==> src/rtl/irq_controller.sv <==
// irq_controller: edge-latched, maskable, fixed-priority interrupt front-end (option macro IRQ_SYNC_EN adds 2-flop input synchronisers)
module irq_controller #(
    parameter int N = 8,
    parameter int VECW = 3,
    parameter logic [N-1:0] MASK_RST = 8'hFF
) (
    input  logic            clk,
    input  logic            reset,
    input  logic [N-1:0]    interrupts,
    input  logic            mask_we,
    input  logic [N-1:0]    mask_wd,
    input  logic            irqack,
    output logic            irq,
    output logic [VECW-1:0] irqvec,
    output logic [N-1:0]    pending,
    output logic [N-1:0]    mask
);
    typedef enum logic [1:0] {IDLE, ASSERT, HOLDOFF} state_t;
    state_t state, state_n;
    logic [N-1:0] s_cur, s_prev, req, clr;
    logic [VECW-1:0] win;
    logic ack_ok;
`ifdef IRQ_SYNC_EN
    logic [N-1:0] s_meta, s_sync;
    // two-flop synchroniser for asynchronous pads
    always_ff @(posedge clk or negedge reset)
        if (!reset) begin
            s_meta <= '0;
            s_sync <= '0;
        end else begin
            s_meta <= interrupts;
            s_sync <= s_meta;
        end
    assign s_cur = s_sync;
`else
    assign s_cur = interrupts;
`endif
    assign req    = pending & mask;
    assign ack_ok = (state == ASSERT) && irqack;
    assign clr    = ack_ok ? (N'(1) << irqvec) : '0;
    // lowest-index enabled pending source wins
    always_comb begin
        win = '0;
        for (int i = N - 1; i >= 0; i--)
            if (req[i]) win = VECW'(i);
    end
    // next-state: request is frozen in ASSERT, one idle HOLDOFF cycle after ack
    always_comb begin
        state_n = state;
        case (state)
            IDLE:    state_n = |req ? ASSERT : IDLE;
            ASSERT:  state_n = irqack ? HOLDOFF : ASSERT;
            HOLDOFF: state_n = IDLE;
            default: state_n = IDLE;
        endcase
    end
    // edge history, pending (set beats clear), mask, FSM and registered request
    always_ff @(posedge clk or negedge reset)
        if (!reset) begin
            s_prev  <= '0;
            pending <= '0;
            mask    <= MASK_RST;
            state   <= IDLE;
            irq     <= 1'b0;
            irqvec  <= '0;
        end else begin
            s_prev  <= s_cur;
            pending <= (pending & ~clr) | (s_cur & ~s_prev);
            mask    <= mask_we ? mask_wd : mask;
            state   <= state_n;
            irq     <= state_n == ASSERT;
            irqvec  <= (state == IDLE && |req) ? win : irqvec;
        end
endmodule

==> config.mk <==
export PLATFORM = ihp-sg13g2
export DESIGN_NAME = irq_controller
export DESIGN_NICKNAME = d
export VERILOG_FILES = /design/src/rtl/irq_controller.sv
export SDC_FILE = /design/constraint.sdc
export NUM_CORES = 1
export LEC_CHECK = 0
export ABC_CLOCK_PERIOD_IN_PS = 1900
export BUFFER_PORTS_ARGS = -buffer_cell sg13g2_buf_2
export CAP_MARGIN = 30
export CORE_ASPECT_RATIO = 1.2
export CORE_MARGIN = 20
export CORE_UTILIZATION = 35
export CTS_BUF_LIST = sg13g2_buf_8
export DETAILED_ROUTE_END_ITERATION = 16
export GPL_TIMING_DRIVEN = 0
export SYNTH_ARGS = -nofsm -noshare
export SYNTH_HDL_FRONTEND = slang
export SYNTH_SLANG_ARGS = --single-unit
==> constraint.sdc <==
create_clock -name clk -period 1.9 [get_ports clk]
set_input_delay 0.285 -clock clk [delete_from_list [all_inputs] [get_ports clk]]
set_output_delay 0.285 -clock clk [all_outputs]
set_load 0.005 [all_outputs]
==> impl_metrics.env <==
export IMPL_finalHoldViolCount=0
export IMPL_start_util_pct=36.6
export IMPL_nWellTaps=0
export IMPL_endpoint_kind="register"
export IMPL_synthTopCellsByCount="29 x dfrbpq_1, 21 x o21ai_1, 19 x inv_1"
export IMPL_max_freq_mhz=1000
export IMPL_finalNonFillerCells=177
export IMPL_wl_metal4_um=166
export IMPL_peakVddDrop_v=0.00507
export IMPL_antenna_found_initial=0
export IMPL_whs_path_depth=1
export IMPL_grt_pass1_vias=1061
export IMPL_drc=0
export IMPL_path_clk_slew_ps=20
export IMPL_synthDistinctLibCells=17
export IMPL_core_area_mm2=0.00599
export IMPL_dp_cells=165
export IMPL_syn_nets=141
export IMPL_netSwitchingFraction_pct=20.9
export IMPL_multiInputGateArea_um2=659
export IMPL_leakage_nw=215
export IMPL_synth_area_mm2=0.00219
export IMPL_report_final_slew_viol_count=0
export IMPL_metal2_length_mm=2.69
export IMPL_drv_fanout=0
export IMPL_ios=40
export IMPL_fill_cells=362
export IMPL_layout_area_seq_mm2=0.00142
export IMPL_drive_above_1_share_pct=30.5
export IMPL_dieArea_mm2=0.0142
export IMPL_yosys_warnings=1
export IMPL_routed_via_density=5.69
export IMPL_grt_max_degree=9
export IMPL_hpwl_mm=3.73
export IMPL_htreeDepth=3
export IMPL_p_int_mw=1.42
export IMPL_wl_mm=4.60
export IMPL_portBuffers=39
export IMPL_critical_path_arrival_ps=1030
export IMPL_tns_ps=0
export IMPL_cts_tree="done"
export IMPL_worstRegToRegCells=5
export IMPL_setup_viol=0
export IMPL_rsz0062_at_grt="no"
export IMPL_ys_flop_type="dfrbpq_1"
export IMPL_clock_sinks=29
export IMPL_syn_inst=121
export IMPL_clockBufferDepth=2
export IMPL_fin_crit_ps=999
export IMPL_area_growth_syn_to_layout_pct=28.3
export IMPL_synthMostInstantiatedCell="dfrbpq_1"
export IMPL_grt_overflow_total=0
export IMPL_avgSynthCellArea_um2=18.1
export IMPL_cts_setup_buffers=0
export IMPL_ctsHoldBuffers=0
export IMPL_ctsResizeCount=0
export IMPL_pwr_share_clk_pct=29.2
export IMPL_setup_ws_ps=901
export IMPL_worstPathRequired_ps=1930
export IMPL_path_class="reg2reg"
export IMPL_die_x_um=112
export IMPL_p_per_area_mw_per_mm2=641
export IMPL_slew_headroom_pct=90.9
export IMPL_stdcell_area_mm2=0.00281
export IMPL_worst_pin_slew_ps=229
export IMPL_hold_path_class="in2reg"
export IMPL_avgRoutedWirePerCell_um=26.0
export IMPL_ys_seq_elements=29
export IMPL_synthDominantCellAreaShare_pct=64.9
export IMPL_antenna_left=0
export IMPL_groute_usage_overall_pct=4.96
export IMPL_rrSetupSlack_ps=900
export IMPL_grt_pass1_wl_mm=7.07
export IMPL_nNetsFinal=196
export IMPL_synth_area_leaders="dfrbpq_1 65%, o21ai_1 8.7%, a21oi_1 5.4%"
export IMPL_use_metal4_pct=0.172
export IMPL_first_iter_violations=55
export IMPL_cts_buffers_inserted=9
export IMPL_seqPwrFrac_pct=55.3
export IMPL_comb_power_share_pct=15.5
export IMPL_placed_cell_area_mm2=0.00258
export IMPL_clock_latency_ps=170
export IMPL_gp_congestion=0.513
export IMPL_cts_root_buf="buf_8"
export IMPL_min_period_over_period_pct=52.6
export IMPL_metal3_usage_pct=7.07
export IMPL_place_ws_ps=889
export IMPL_crit_fanout=4
export IMPL_seq_area_frac_synth_pct=64.9
export IMPL_fin_worst_skew_ps=2.70
export IMPL_die_h_um=127
export IMPL_wl_metal3_mm=1.74
export IMPL_grt_busiest_layer="Metal2"
export IMPL_row_count=22
export IMPL_drtPass1Iterations=4
export IMPL_crit_path_start_kind="register"
export IMPL_num_vias=1007
export IMPL_yosys_area_top_type="dfrbpq_1"
export IMPL_grt_use_metal2_pct=13.5
export IMPL_netSwitchingPower_mw=0.377
export IMPL_outcome="complete, no violations"
export IMPL_num_antenna_cells=0
export IMPL_max_cap_violations=0
stage by stage:
step | total power [mW] | util, % | hold WS [ps]
3_3_place_gp | 1.27 | 42.5 | 247
3_5_place_dp | 1.29 | 43.1 | 252
5_1_grt | 1.88 | 46.9 | 200
2_1_floorplan | 1.13 | - | 243
4_1_cts | 1.82 | 46.9 | 206
6_report | 1.80 | 46.9 | 212
metal layers:
metal | vias up | share of wire, %
Metal5 | - | 0
Metal4 | 0 | 3.6
Metal3 | 28 | 38
Metal2 | 447 | 59
Metal1 | 532 | -
kinds of logic after synthesis:
group | count (synthesis) | share of synthesized area [%]
DFF | 29 | 64.9
AOI/OAI and AO/OA | 36 | 15.3
buffers and inverters | 20 | 5.05
and+or+nand+nor | 36 | 14.7
flip-flops by register name, indices dropped and copies added, names as in the netlist:
| name | flops |
|---|---|
| state | 1 |
| irq | 1 |
| irqvec | 3 |
| s_prev | 8 |
| pending | 8 |
| mask | 8 |
critical path, cell delays in order, from the launching register on:
cell and delay, ps:
dfrbpq_1 210, nor2b_2 120, nor4_2 200, nand3_1 160, a21o_1 140, o21ai_1 40
cells in the final DEF (no fill, tap or decap), types with 6 or more instances in the layout:
master,n
buf_2,39
dfrbpq_1,29
inv_1,22
o21ai_1,21
a21oi_1,13
nor2_1,12
buf_8,9
nand2_1,8
buf_1,6
power by group through the flow:
| stage | clock network (mW) | logic (mW) | registers [mW] |
|---|---|---|---|
| after global placement | 0 | 0.270 | 1.00 |
| after detailed placement | 0 | 0.281 | 1.01 |
| final | 0.526 | 0.279 | 0.997 |
| after global routing | 0.562 | 0.311 | 1.01 |
| after floorplan | 0 | 0.147 | 0.987 |
| after CTS | 0.536 | 0.283 | 1.00 |
final timing paths:
path / endpoint / from
setup / recovery: irqvec[0] / pending[2]
hold / removal: s_prev[4] / interrupts[4]
setup reg to reg: irqvec[0] / pending[2]
hold reg to reg: pending[6] / s_prev[6]
max in group asynchronous: s_prev[3] / reset
min in group asynchronous: mask[7] / reset
area by class of cell:
type	count	share of cell area [%]
Buffer	1	0.258
Clock buffer	9	7.56
Clock inverter	3	0.581
Inverter	19	3.68
Multi-Input combinational cell	72	23.4
Sequential cell	29	50.6
Timing Repair Buffer	44	13.9
Note: power is estimated with default switching activity, not from simulation.
